`config.mk`:
```
export PLATFORM = ihp-sg13g2
export DESIGN_NAME = led_serial_receiver
export DESIGN_NICKNAME = d
export VERILOG_FILES = /design/src/rtl/led_pkg.sv /design/src/rtl/led_frame_counter.sv /design/src/rtl/led_serial_receiver.sv
export SDC_FILE = /design/constraint.sdc
export NUM_CORES = 1
export LEC_CHECK = 0
export BUFFER_PORTS_ARGS = -buffer_cell sg13g2_buf_2
export CORE_MARGIN = 20
export CORE_UTILIZATION = 59
export DETAILED_ROUTE_END_ITERATION = 8
export PLACE_DENSITY = 0.81
export SLEW_MARGIN = 10
export SYNTH_ARGS = -nofsm -noshare
export SYNTH_HDL_FRONTEND = slang
export SYNTH_SLANG_ARGS = --single-unit
export TNS_END_PERCENT = 10
```
`constraint.sdc`:
```
create_clock -name i_CLK -period 2.64 [get_ports i_CLK]
set_input_delay 0.396 -clock i_CLK [delete_from_list [all_inputs] [get_ports i_CLK]]
set_output_delay 0.396 -clock i_CLK [all_outputs]
set_load 0.02 [all_outputs]
```
`src/rtl/led_pkg.sv`:
```
// Shared definitions for the LED serial link: frame width, counter width and
// the per-edge link state used by both the driver and the receiver.
package led_pkg;

   localparam int unsigned LED_WIDTH = 16;
   localparam int unsigned LED_CNT_W = 8;

   typedef enum logic [1:0] {
      StIdle  = 2'd0,
      StShift = 2'd1,
      StEnd   = 2'd2
   } led_state_e;

   // Link state for one clock edge, from the live latch and its previous sample.
   function automatic led_state_e led_classify(input logic latch, input logic latch_q);
      if (!latch) begin
         return StShift;
      end else if (!latch_q) begin
         return StEnd;
      end else begin
         return StIdle;
      end
   endfunction

endpackage

```
`src/rtl/led_frame_counter.sv`:
```
// Saturating bit counter for an LED frame; clear wins over increment.
module led_frame_counter #(
   parameter int unsigned MAX   = 17,
   parameter int unsigned CNT_W = $clog2(MAX + 1)
) (
   input  logic             clk,
   input  logic             rst_n,
   input  logic             clr,
   input  logic             inc,
   output logic [CNT_W-1:0] count
);

   localparam logic [CNT_W-1:0] CNT_MAX = CNT_W'(MAX);

   logic [CNT_W-1:0] count_q;
   logic [CNT_W-1:0] count_d;

   always_comb begin
      count_d = count_q;
      if (clr) begin
         count_d = '0;
      end else if (inc && (count_q != CNT_MAX)) begin
         count_d = count_q + CNT_W'(1);
      end
   end

   always_ff @(posedge clk or negedge rst_n) begin
      if (!rst_n) begin
         count_q <= '0;
      end else begin
         count_q <= count_d;
      end
   end

   assign count = count_q;

endmodule

```
`src/rtl/led_serial_receiver.sv`:
```
// Deserializes the LED data/latch link into parallel words, flagging frames
// whose bit count differs from WIDTH and counting good frames.
module led_serial_receiver
   import led_pkg::*;
#(
   parameter int unsigned WIDTH = LED_WIDTH,
   parameter int unsigned CNT_W = LED_CNT_W
) (
   input  logic             i_CLK,
   input  logic             i_RESET,
   input  logic             i_LEDData,
   input  logic             i_LEDLatch,
   output logic [WIDTH-1:0] o_Data,
   output logic             o_Valid,
   output logic             o_FrameErr,
   output logic             o_Busy,
   output logic [CNT_W-1:0] o_FrameCount
);

   // One extra count value marks an overlong frame.
   localparam int unsigned BIT_CNT_W = $clog2(WIDTH + 2);
   localparam logic [BIT_CNT_W-1:0] CNT_FULL = BIT_CNT_W'(WIDTH);

   led_state_e state;

   logic                 latch_q;
   logic [WIDTH-1:0]     sr_q, sr_d;
   logic [WIDTH-1:0]     data_q, data_d;
   logic                 valid_q, valid_d;
   logic                 err_q, err_d;
   logic                 busy_q, busy_d;
   logic [CNT_W-1:0]     frames_q, frames_d;
   logic [BIT_CNT_W-1:0] bit_cnt;
   logic                 cnt_clr;
   logic                 cnt_inc;

   led_frame_counter #(
      .MAX   (WIDTH + 1),
      .CNT_W (BIT_CNT_W)
   ) u_bit_cnt (
      .clk   (i_CLK),
      .rst_n (i_RESET),
      .clr   (cnt_clr),
      .inc   (cnt_inc),
      .count (bit_cnt)
   );

   always_comb begin
      state    = led_classify(i_LEDLatch, latch_q);
      sr_d     = sr_q;
      data_d   = data_q;
      valid_d  = 1'b0;
      err_d    = 1'b0;
      busy_d   = busy_q;
      frames_d = frames_q;
      cnt_clr  = 1'b0;
      cnt_inc  = 1'b0;
      unique case (state)
         StShift: begin
            sr_d    = {sr_q[WIDTH-2:0], i_LEDData};
            cnt_inc = 1'b1;
            busy_d  = 1'b1;
         end
         StEnd: begin
            if (bit_cnt == CNT_FULL) begin
               data_d   = sr_q;
               valid_d  = 1'b1;
               frames_d = frames_q + CNT_W'(1);
            end else begin
               err_d = 1'b1;
            end
            cnt_clr = 1'b1;
            busy_d  = 1'b0;
         end
         StIdle: begin
         end
         default: begin
         end
      endcase
   end

   always_ff @(posedge i_CLK or negedge i_RESET) begin
      if (!i_RESET) begin
         latch_q  <= 1'b1;
         sr_q     <= '0;
         data_q   <= '0;
         valid_q  <= 1'b0;
         err_q    <= 1'b0;
         busy_q   <= 1'b0;
         frames_q <= '0;
      end else begin
         latch_q  <= i_LEDLatch;
         sr_q     <= sr_d;
         data_q   <= data_d;
         valid_q  <= valid_d;
         err_q    <= err_d;
         busy_q   <= busy_d;
         frames_q <= frames_d;
      end
   end

   assign o_Data       = data_q;
   assign o_Valid      = valid_q;
   assign o_FrameErr   = err_q;
   assign o_Busy       = busy_q;
   assign o_FrameCount = frames_q;

endmodule

```
`ihp-sg13g2_excerpts/config.mk`:
```
# Some lines of ihp-sg13g2/config.mk
# A value set with ?= is a default, which the design's own settings replace.
export DONT_USE_CELLS += \
sg13g2_lgcp_1 \
sg13g2_sighold \
sg13g2_slgcp_1 \
sg13g2_dfrbp_2
export IO_PLACER_V ?= Metal2
export IO_PLACER_H ?= Metal3
export MIN_ROUTING_LAYER    ?= Metal2
export MAX_ROUTING_LAYER    ?= Metal5
```
`ihp-sg13g2_excerpts/tech.lef`:
```
# Some lines of ihp-sg13g2/lef/sg13g2_tech.lef
LAYER Metal1
  TYPE ROUTING ;
  DIRECTION HORIZONTAL ;
  PITCH 0.42 ;
  WIDTH 0.16 ;
END Metal1
LAYER Metal2
  TYPE ROUTING ;
  DIRECTION VERTICAL ;
  PITCH 0.48 ;
  WIDTH 0.20 ;
END Metal2
LAYER Metal3
  TYPE ROUTING ;
  DIRECTION HORIZONTAL ;
  PITCH 0.42 ;
  WIDTH 0.20 ;
END Metal3
LAYER Metal4
  TYPE ROUTING ;
  DIRECTION VERTICAL ;
  PITCH 0.48 ;
  WIDTH 0.20 ;
END Metal4
LAYER Metal5
  TYPE ROUTING ;
  DIRECTION HORIZONTAL ;
  PITCH 0.42 ;
  WIDTH 0.20 ;
END Metal5
# Some lines of ihp-sg13g2/lef/sg13g2_stdcell.lef
SITE CoreSite
  CLASS CORE ;
  SIZE 0.48 BY 3.78 ;
END CoreSite
```
`ihp-sg13g2_excerpts/setRC.tcl`:
```
# Some lines of ihp-sg13g2/setRC.tcl
# kohm/um and pF/um, for estimates until the routed wires are extracted.
set_layer_rc -layer Metal2 -resistance 2.53519E-03 -capacitance 1.69121E-04
set_layer_rc -layer Metal3 -resistance 1.54329E-03 -capacitance 1.82832E-04
set_layer_rc -layer Metal4 -resistance 6.31424E-04 -capacitance 1.66454E-04
set_layer_rc -layer Metal5 -resistance 6.84051E-04 -capacitance 8.57431E-05
set_wire_rc -signal -resistance 2.07259E-03 -capacitance 1.73072E-04
set_wire_rc -clock -resistance 2.48603E-03 -capacitance 1.44812E-04
```
`ihp-sg13g2_excerpts/cells.lib`:
```
/* An excerpt, not the whole library; the values are those that the flow read. It holds, for a
   selection of cell families, the type with the most instances after synthesis. It also covers part
   of the worst setup path after layout. Some of that path's arcs have their delay table, with only
   the index points near the path's slews and loads. Where several tables fit an arc's edges, the
   slowest sets its delay; tables that set no delay on this path are left out. Further tables are
   examples, with their first few index points only. Everything else is left out. */
/* ihp-sg13g2/lib/sg13g2_stdcell_typ_1p20V_25C.lib */
library (sg13g2_stdcell_typ_1p20V_25C) {
  delay_model : table_lookup;
  capacitive_load_unit (1,pf);
  leakage_power_unit : "1pW";
  time_unit : "1ns";
  voltage_unit : "1V";
  nom_temperature : 25;
  nom_voltage : 1.2;
  operating_conditions (sg13g2_stdcell_typ_1p20V_25C) {
    process : 1;
    temperature : 25;
    voltage : 1.2;
  }
  power_lut_template (POWER_7x7ds1) {
    variable_1 : input_transition_time;
    variable_2 : total_output_net_capacitance;
  }
  lu_table_template (TIMING_DELAY_7x7ds1) {
    variable_1 : input_net_transition;
    variable_2 : total_output_net_capacitance;
  }
  power_lut_template (passive_POWER_7x1ds1) {
    variable_1 : input_transition_time;
  }
  cell (sg13g2_buf_1) {
    area : 7.2576;
    pin (X) {
      direction : "output";
      function : "A";
      max_capacitance : 0.3;
      timing () {
        related_pin : "A";
        timing_sense : positive_unate;
        timing_type : combinational;
        cell_rise (TIMING_DELAY_7x7ds1) {
          index_1 ("0.174, 0.3294, 0.6408");
          index_2 ("0.039, 0.0648");
          values ( \
            "0.214343, 0.286279", \
            "0.246186, 0.317797", \
            "0.292117, 0.363637" \
          );
        }
      }
    }
    pin (A) {
      direction : "input";
      capacitance : 0.00226339;
      rise_capacitance : 0.00229273;
      fall_capacitance : 0.00223405;
    }
  }
  cell (sg13g2_dfrbpq_1) {
    area : 48.9888;
    cell_leakage_power : 510.516;
    pin (Q) {
      direction : "output";
      function : "IQ";
      max_capacitance : 0.3;
      timing () {
        related_pin : "CLK";
        timing_sense : non_unate;
        timing_type : rising_edge;
        cell_fall (TIMING_DELAY_7x7ds1) {
          index_1 ("0.0186, 0.0966, 0.174");
          index_2 ("0.0234, 0.039");
          values ( \
            "0.209118, 0.243731", \
            "0.246853, 0.281603", \
            "0.272107, 0.306819" \
          );
        }
      }
    }
    pin (CLK) {
      direction : "input";
      capacitance : 0.00276968;
      rise_capacitance : 0.00296935;
      fall_capacitance : 0.00253673;
      internal_power () {
        rise_power (passive_POWER_7x1ds1) {
          index_1 ("0.0186, 0.0966, 0.174");
          values ( \
            "0.0110468, 0.0106605, 0.0106869" \
          );
        }
      }
    }
    pin (D) {
      direction : "input";
      capacitance : 0.00141962;
      rise_capacitance : 0.00140953;
      fall_capacitance : 0.00142972;
    }
    pin (RESET_B) {
      direction : "input";
      capacitance : 0.00508666;
      rise_capacitance : 0.00509659;
      fall_capacitance : 0.00507838;
    }
    ff (IQ,IQN) {
      clear : "RESET_B'";
      clocked_on : "CLK";
      next_state : "D";
    }
  }
  cell (sg13g2_mux2_1) {
    area : 18.144;
    cell_leakage_power : 246.339;
    pin (X) {
      direction : "output";
      function : "(!S*A0)+(S*A1)";
      max_capacitance : 0.3;
      internal_power () {
        related_pin : "S";
        rise_power (POWER_7x7ds1) {
          index_1 ("0.0186, 0.0966");
          index_2 ("0.001, 0.0234, 0.039");
          values ( \
            "0.00907677, 0.00945737, 0.00948487", \
            "0.00898543, 0.00934673, 0.00940513" \
          );
        }
      }
    }
    pin (A0) {
      direction : "input";
      capacitance : 0.00278055;
      rise_capacitance : 0.00282301;
      fall_capacitance : 0.00273808;
    }
    pin (A1) {
      direction : "input";
      capacitance : 0.00288461;
      rise_capacitance : 0.0029269;
      fall_capacitance : 0.00284232;
    }
    pin (S) {
      direction : "input";
      capacitance : 0.00505031;
      rise_capacitance : 0.00509659;
      fall_capacitance : 0.00500403;
    }
  }
  cell (sg13g2_nand4_1) {
    area : 10.8864;
    pin (Y) {
      direction : "output";
      function : "!(A*B*C*D)";
      max_capacitance : 0.3;
      timing () {
        related_pin : "D";
        timing_sense : negative_unate;
        timing_type : combinational;
        cell_fall (TIMING_DELAY_7x7ds1) {
          index_1 ("0.0966, 0.174");
          index_2 ("0.001, 0.0234");
          values ( \
            "0.108794, 0.289985", \
            "0.1265, 0.313436" \
          );
        }
      }
    }
    pin (A) {
      direction : "input";
      capacitance : 0.00287103;
      rise_capacitance : 0.00290247;
      fall_capacitance : 0.00283958;
    }
    pin (B) {
      direction : "input";
      capacitance : 0.00301034;
      rise_capacitance : 0.00310698;
      fall_capacitance : 0.00291369;
    }
    pin (C) {
      direction : "input";
      capacitance : 0.00302907;
      rise_capacitance : 0.00313842;
      fall_capacitance : 0.00291972;
    }
    pin (D) {
      direction : "input";
      capacitance : 0.00299934;
      rise_capacitance : 0.00312127;
      fall_capacitance : 0.00287742;
    }
  }
  cell (sg13g2_nor4_2) {
    area : 21.7728;
    pin (Y) {
      direction : "output";
      function : "!(A+B+C+D)";
      max_capacitance : 0.6;
      timing () {
        related_pin : "B";
        timing_sense : negative_unate;
        timing_type : combinational;
        cell_rise (TIMING_DELAY_7x7ds1) {
          index_1 ("0.0186, 0.0966");
          index_2 ("0.001, 0.0468, 0.078");
          values ( \
            "0.106402, 0.381209, 0.565723", \
            "0.131772, 0.407908, 0.592791" \
          );
        }
      }
    }
    pin (A) {
      direction : "input";
      capacitance : 0.00575888;
      rise_capacitance : 0.00569235;
      fall_capacitance : 0.0058254;
    }
    pin (B) {
      direction : "input";
      capacitance : 0.00571716;
      rise_capacitance : 0.00569981;
      fall_capacitance : 0.0057345;
    }
    pin (C) {
      direction : "input";
      capacitance : 0.00567206;
      rise_capacitance : 0.00570015;
      fall_capacitance : 0.00564397;
    }
    pin (D) {
      direction : "input";
      capacitance : 0.00553397;
      rise_capacitance : 0.00571868;
      fall_capacitance : 0.00534926;
    }
  }
  cell (sg13g2_o21ai_1) {
    area : 9.072;
    cell_leakage_power : 126.64;
    pin (Y) {
      direction : "output";
      function : "!((A1+A2)*B1)";
      max_capacitance : 0.3;
    }
    pin (A1) {
      direction : "input";
      capacitance : 0.00337155;
      rise_capacitance : 0.00346418;
      fall_capacitance : 0.00327892;
    }
    pin (A2) {
      direction : "input";
      capacitance : 0.0033406;
      rise_capacitance : 0.00352754;
      fall_capacitance : 0.00315366;
    }
    pin (B1) {
      direction : "input";
      capacitance : 0.00320963;
      rise_capacitance : 0.00329962;
      fall_capacitance : 0.00311964;
    }
  }
  cell (sg13g2_or2_1) {
    area : 9.072;
    pin (X) {
      direction : "output";
      function : "(A+B)";
      max_capacitance : 0.3;
      timing () {
        related_pin : "A";
        timing_sense : positive_unate;
        timing_type : combinational;
        cell_fall (TIMING_DELAY_7x7ds1) {
          index_1 ("0.0186, 0.0966");
          index_2 ("0.001, 0.0234, 0.039");
          values ( \
            "0.0927283, 0.157376, 0.193404", \
            "0.122088, 0.187558, 0.223618" \
          );
        }
      }
    }
    pin (A) {
      direction : "input";
      capacitance : 0.00246875;
      rise_capacitance : 0.0024593;
      fall_capacitance : 0.00247819;
    }
    pin (B) {
      direction : "input";
      capacitance : 0.00229712;
      rise_capacitance : 0.00234896;
      fall_capacitance : 0.00224527;
    }
  }
  cell (sg13g2_xnor2_1) {
    area : 14.5152;
    cell_leakage_power : 194.767;
    pin (Y) {
      direction : "output";
      function : "!(A^B)";
      max_capacitance : 0.3;
      timing () {
        related_pin : "B";
        timing_sense : positive_unate;
        timing_type : combinational;
        when : "A";
        cell_fall (TIMING_DELAY_7x7ds1) {
          index_1 ("0.0186, 0.0966, 0.174");
          index_2 ("0.001, 0.0234");
          values ( \
            "0.0719399, 0.16319", \
            "0.103958, 0.197621", \
            "0.124748, 0.219568" \
          );
        }
      }
    }
    pin (A) {
      direction : "input";
      capacitance : 0.00562179;
      rise_capacitance : 0.00565498;
      fall_capacitance : 0.0055886;
    }
    pin (B) {
      direction : "input";
      capacitance : 0.00508831;
      rise_capacitance : 0.00510961;
      fall_capacitance : 0.00506701;
    }
  }
}
```
The excerpt's cells in the synthesized netlist

Instances and area:

| library cell     | number | area of all instances (µm²) |
|---|---|---|
| dfrbpq_1         | 49     | 2400.5 |
| mux2_1           | 32     | 580.6 |
| xnor2_1          | 7      | 101.6 |
| o21ai_1          | 7      | 63.5 |
| nand4_1          | 4      | 43.5 |
| buf_1            | 3      | 21.8 |
| nor4_2           | 1      | 21.8 |
| or2_1            | 1      | 9.1 |
| other types (14) | 28     | 337.5 |
| all cells        | 132    | 3579.8 |

Slew, load and delay along the final worst setup path

With extracted wires. A load is pins plus wire; the timer also models wire resistance, so a delay can differ from the table's value at that load.

Kind: register to register
Clock arrival at the launching flip-flop: 0.2221 ns

Arcs:

| library cell | arc    | transitions | input wire delay (ns) | input transition (ns) | fanout | load capacitance (pF) | cell delay (ns) |
|---|---|---|---|---|---|---|---|
| dfrbpq_1     | CLK->Q | rise->fall  | 0.0000                | 0.0454                | 6      | 0.0276                | 0.2311 |
| or2_1        | A->X   | fall->fall  | 0.0003                | 0.0901                | 3      | 0.0164                | 0.1645 |
| nor4_2       | B->Y   | fall->rise  | 0.0002                | 0.0672                | 7      | 0.0458                | 0.3914 |
| buf_1        | A->X   | rise->rise  | 0.0010                | 0.4278                | 8      | 0.0405                | 0.2647 |
| nand4_1      | D->Y   | rise->fall  | 0.0003                | 0.1714                | 1      | 0.0073                | 0.1785 |
| xnor2_1      | B->Y   | fall->fall  | 0.0001                | 0.1217                | 1      | 0.0046                | 0.1258 |

Arrival time: 1.5800 ns
Required time: 2.7456 ns
Path slack: 1.1657 ns

==> results_dict.tcl <==
set metrics [dict create \
    grt_pass1_wl_mm 8.37 \
    pwr_density_cell_nw_per_um2 398 \
    slowest_delay_ps 390 \
    grt_start_max_net_pins 9 \
    drt-total-wl_mm 5.29 \
    drv_fanout 0 \
    critical_path_cell_count 5 \
    cap_violations 0 \
    dr_wl_metal3_mm 2.31 \
    tns_ps 0 \
    min_from "o_FrameCount[7]" \
    hold_buffers 0 \
    ys_ff_latch 49 \
    reg2reg_slack_ps 1170 \
    tritoncts "done" \
    fin_hold_ws_ps 280 \
    start_util_pct 64.5 \
    critPathLaunchType "register" \
    r2r_cells 5 \
    ir_drop_mv 3.30 \
    crit_chain "or2_1 -> nor4_2 -> buf_1 -> nand4_1 -> xnor2_1" \
    final_max_slew_viol_count 0 \
    nNetsFinal 185 \
    dp_cells 170 \
    cp.required_ps 2750 \
    gp_congestion 0.497 \
    drtIter0Drc 35 \
    timing.rr.end "o_FrameCount[3]" \
    insertion_delay_ps 220 \
    drc 0 \
    ios 31 \
    coreArea_um2 5550 \
    die_x_um 118 \
    synth.avg_cell_area_um2 27.1 \
    cts_num_sinks 49 \
    hold_depth 1 \
    routedWlPerCell_um 28.4 \
    dr_total_vias 1132 \
    fp.dieH_um 118 \
    antenna_found_initial 0 \
    worst-path-buf-inv 1 \
    wl_metal4_um 45 \
    end_kind "register" \
    worst_pin_slew_ps 428 \
    clockRootBuffer "buf_4" \
    path_class "reg -> reg" \
    slew_headroom_pct 82.9 \
    status "complete, no violations" \
    fmax_mhz 678 \
    n_tap_cell 0 \
    fin_cells 186 \
    nFillCells 234 \
    hold_class "reg -> reg" \
    wl_metal2_mm 2.93 \
    antenna_cells 0 \
    period_needed_ps 1470 \
    yosysSeqAreaShare_pct 67.1 \
    area_delta_synth_final_pct 12.8 \
    fin_ws_ps 1170 \
    vias_per_cell 6.09 \
    grt_overflow_total 0 \
    leakage_nw 120 \
    cts_max_path_buffers 2 \
    finalCritPeriodShare_pct 55.8 \
    arrival_ps 1580 \
    cts_buffers 9 \
    track_usage_pct 5.54 \
    portBuffers 30 \
    place_ws_ps 1070 \
    finClkSkew_ps 3.76 \
    ant_nets 0 \
    first_pass_iters 4 \
    finalHoldViolations 0 \
    r2r-start "u_bit_cnt.count[1]" \
    synthCells 132 \
    post-cts-setup-buffer-count 0 \
    utilization_pct 72.8 \
    setup_viol 0 \
    cts_max_level 3 \
    drive_gt1_share_pct 24.2 \
    synth_fp_nets 136 \
    synth_warnings 1 \
    dieArea_um2 13900 \
    crit_fanout 8 \
    rsz0062_at_grt "no" \
    path_delay_family "simple AND/OR/NAND/NOR gates" \
    core.rowCount 19 \
    min_to "o_FrameCount[7]" \
    cts_resized 0 \
    ys_types 22 \
    dp_hpwl_mm 4.05 \
    path_clk_slew_ps 50 \
    grt_pass1_vias 1266 \
    netlist_area_um2 3580 \
    crit_slowest_cell "nor4_2" \
]
registers in the layout, indices dropped and copies added, names as in the netlist:
register / cells
o_Data: 16
o_Busy: 1
latch_q: 1
o_FrameErr: 1
u_bit_cnt.count: 5
o_Valid: 1
sr_q: 16
o_FrameCount: 8
cells by family after synthesis:
logic type | Yosys count | synth area share (%)
compound gates | 7 | 1.77
flops | 49 | 67.1
buf+inv | 8 | 2.64
xor+xnor | 11 | 4.46
simple gates | 24 | 7.30
mux | 33 | 16.8
power by group:
group	internal [mW]	switching [mW]
sequential	1.15	0.0617
clock	0.134	0.157
combinational	0.0678	0.0416
placed cells by master (no fill, tap or decap):
cell      Yosys  final
dfrbpq_1     49     49
mux2_1       32     32
buf_2         0     30
buf_1         3     14
inv_1         2      9
buf_4         1      9
xnor2_1       7      7
o21ai_1       7      7
nand4_1       4      4
xor2_1        4      4
nand3b_1      4      4
nand2_2       3      3
nand3_1       3      3
nand2_1       3      3
or2_1         1      1
nand2b_2      1      1
nor4_2        1      1
nor3_1        1      1
nor2_1        1      1
and4_1        1      1
mux2_2        1      1
and2_1        1      1
synthesized netlist by cell type:
cell type	n	area, um2
and2_1	1	9.07
mux2_2	1	20.0
dfrbpq_1	49	2400
xor2_1	4	58.1
xnor2_1	7	102
nand3b_1	4	50.8
nand2_1	3	21.8
nor4_2	1	21.8
nand3_1	3	27.2
buf_1	3	21.8
buf_8	2	47.2
nand4_1	4	43.5
or2_1	1	9.07
inv_1	2	10.9
nor2_1	1	7.26
o21ai_1	7	63.5
nor3_1	1	9.07
nand2_2	3	32.7
buf_4	1	14.5
mux2_1	32	581
and4_1	1	14.5
nand2b_2	1	14.5
worst max-delay path by stage:
stage | start | endpoint | slack, ps
2_1_floorplan | i_LEDLatch | o_Data[1] | 1370
3_3_place_gp | i_LEDLatch | o_FrameCount[3] | 1190
3_5_place_dp | i_LEDLatch | o_FrameCount[6] | 1070
4_1_cts | u_bit_cnt.count[1] | o_FrameCount[6] | 1160
5_1_grt | u_bit_cnt.count[1] | o_FrameCount[3] | 1080
6_report | u_bit_cnt.count[1] | o_FrameCount[3] | 1170
metrics by stage:
stage / area, um2 / power [mW]
after floorplan: 3580 / 1.28
after global placement: 3870 / 1.32
after detailed placement: 3870 / 1.33
after CTS: 4040 / 1.62
after global routing: 4040 / 1.66
final: 4040 / 1.61
cell type report:
type,instances,area [um2],share of cell area (%)
flip-flops and latches,49,2400,59.4
multi-input cells,75,1090,26.9
repair buffers,44,374,9.25
clock buffers,9,131,3.23
clock inverters,7,38.1,0.943
inverters,2,10.9,0.270
per-layer routing:
metal | GRT usage (%) | part of all wire (%)
Metal2 | 14.7 | 55
Metal3 | 8.32 | 44
Metal4 | 0 | 0.85
Metal5 | 0 | 0
(Power assumes the default switching activity.)
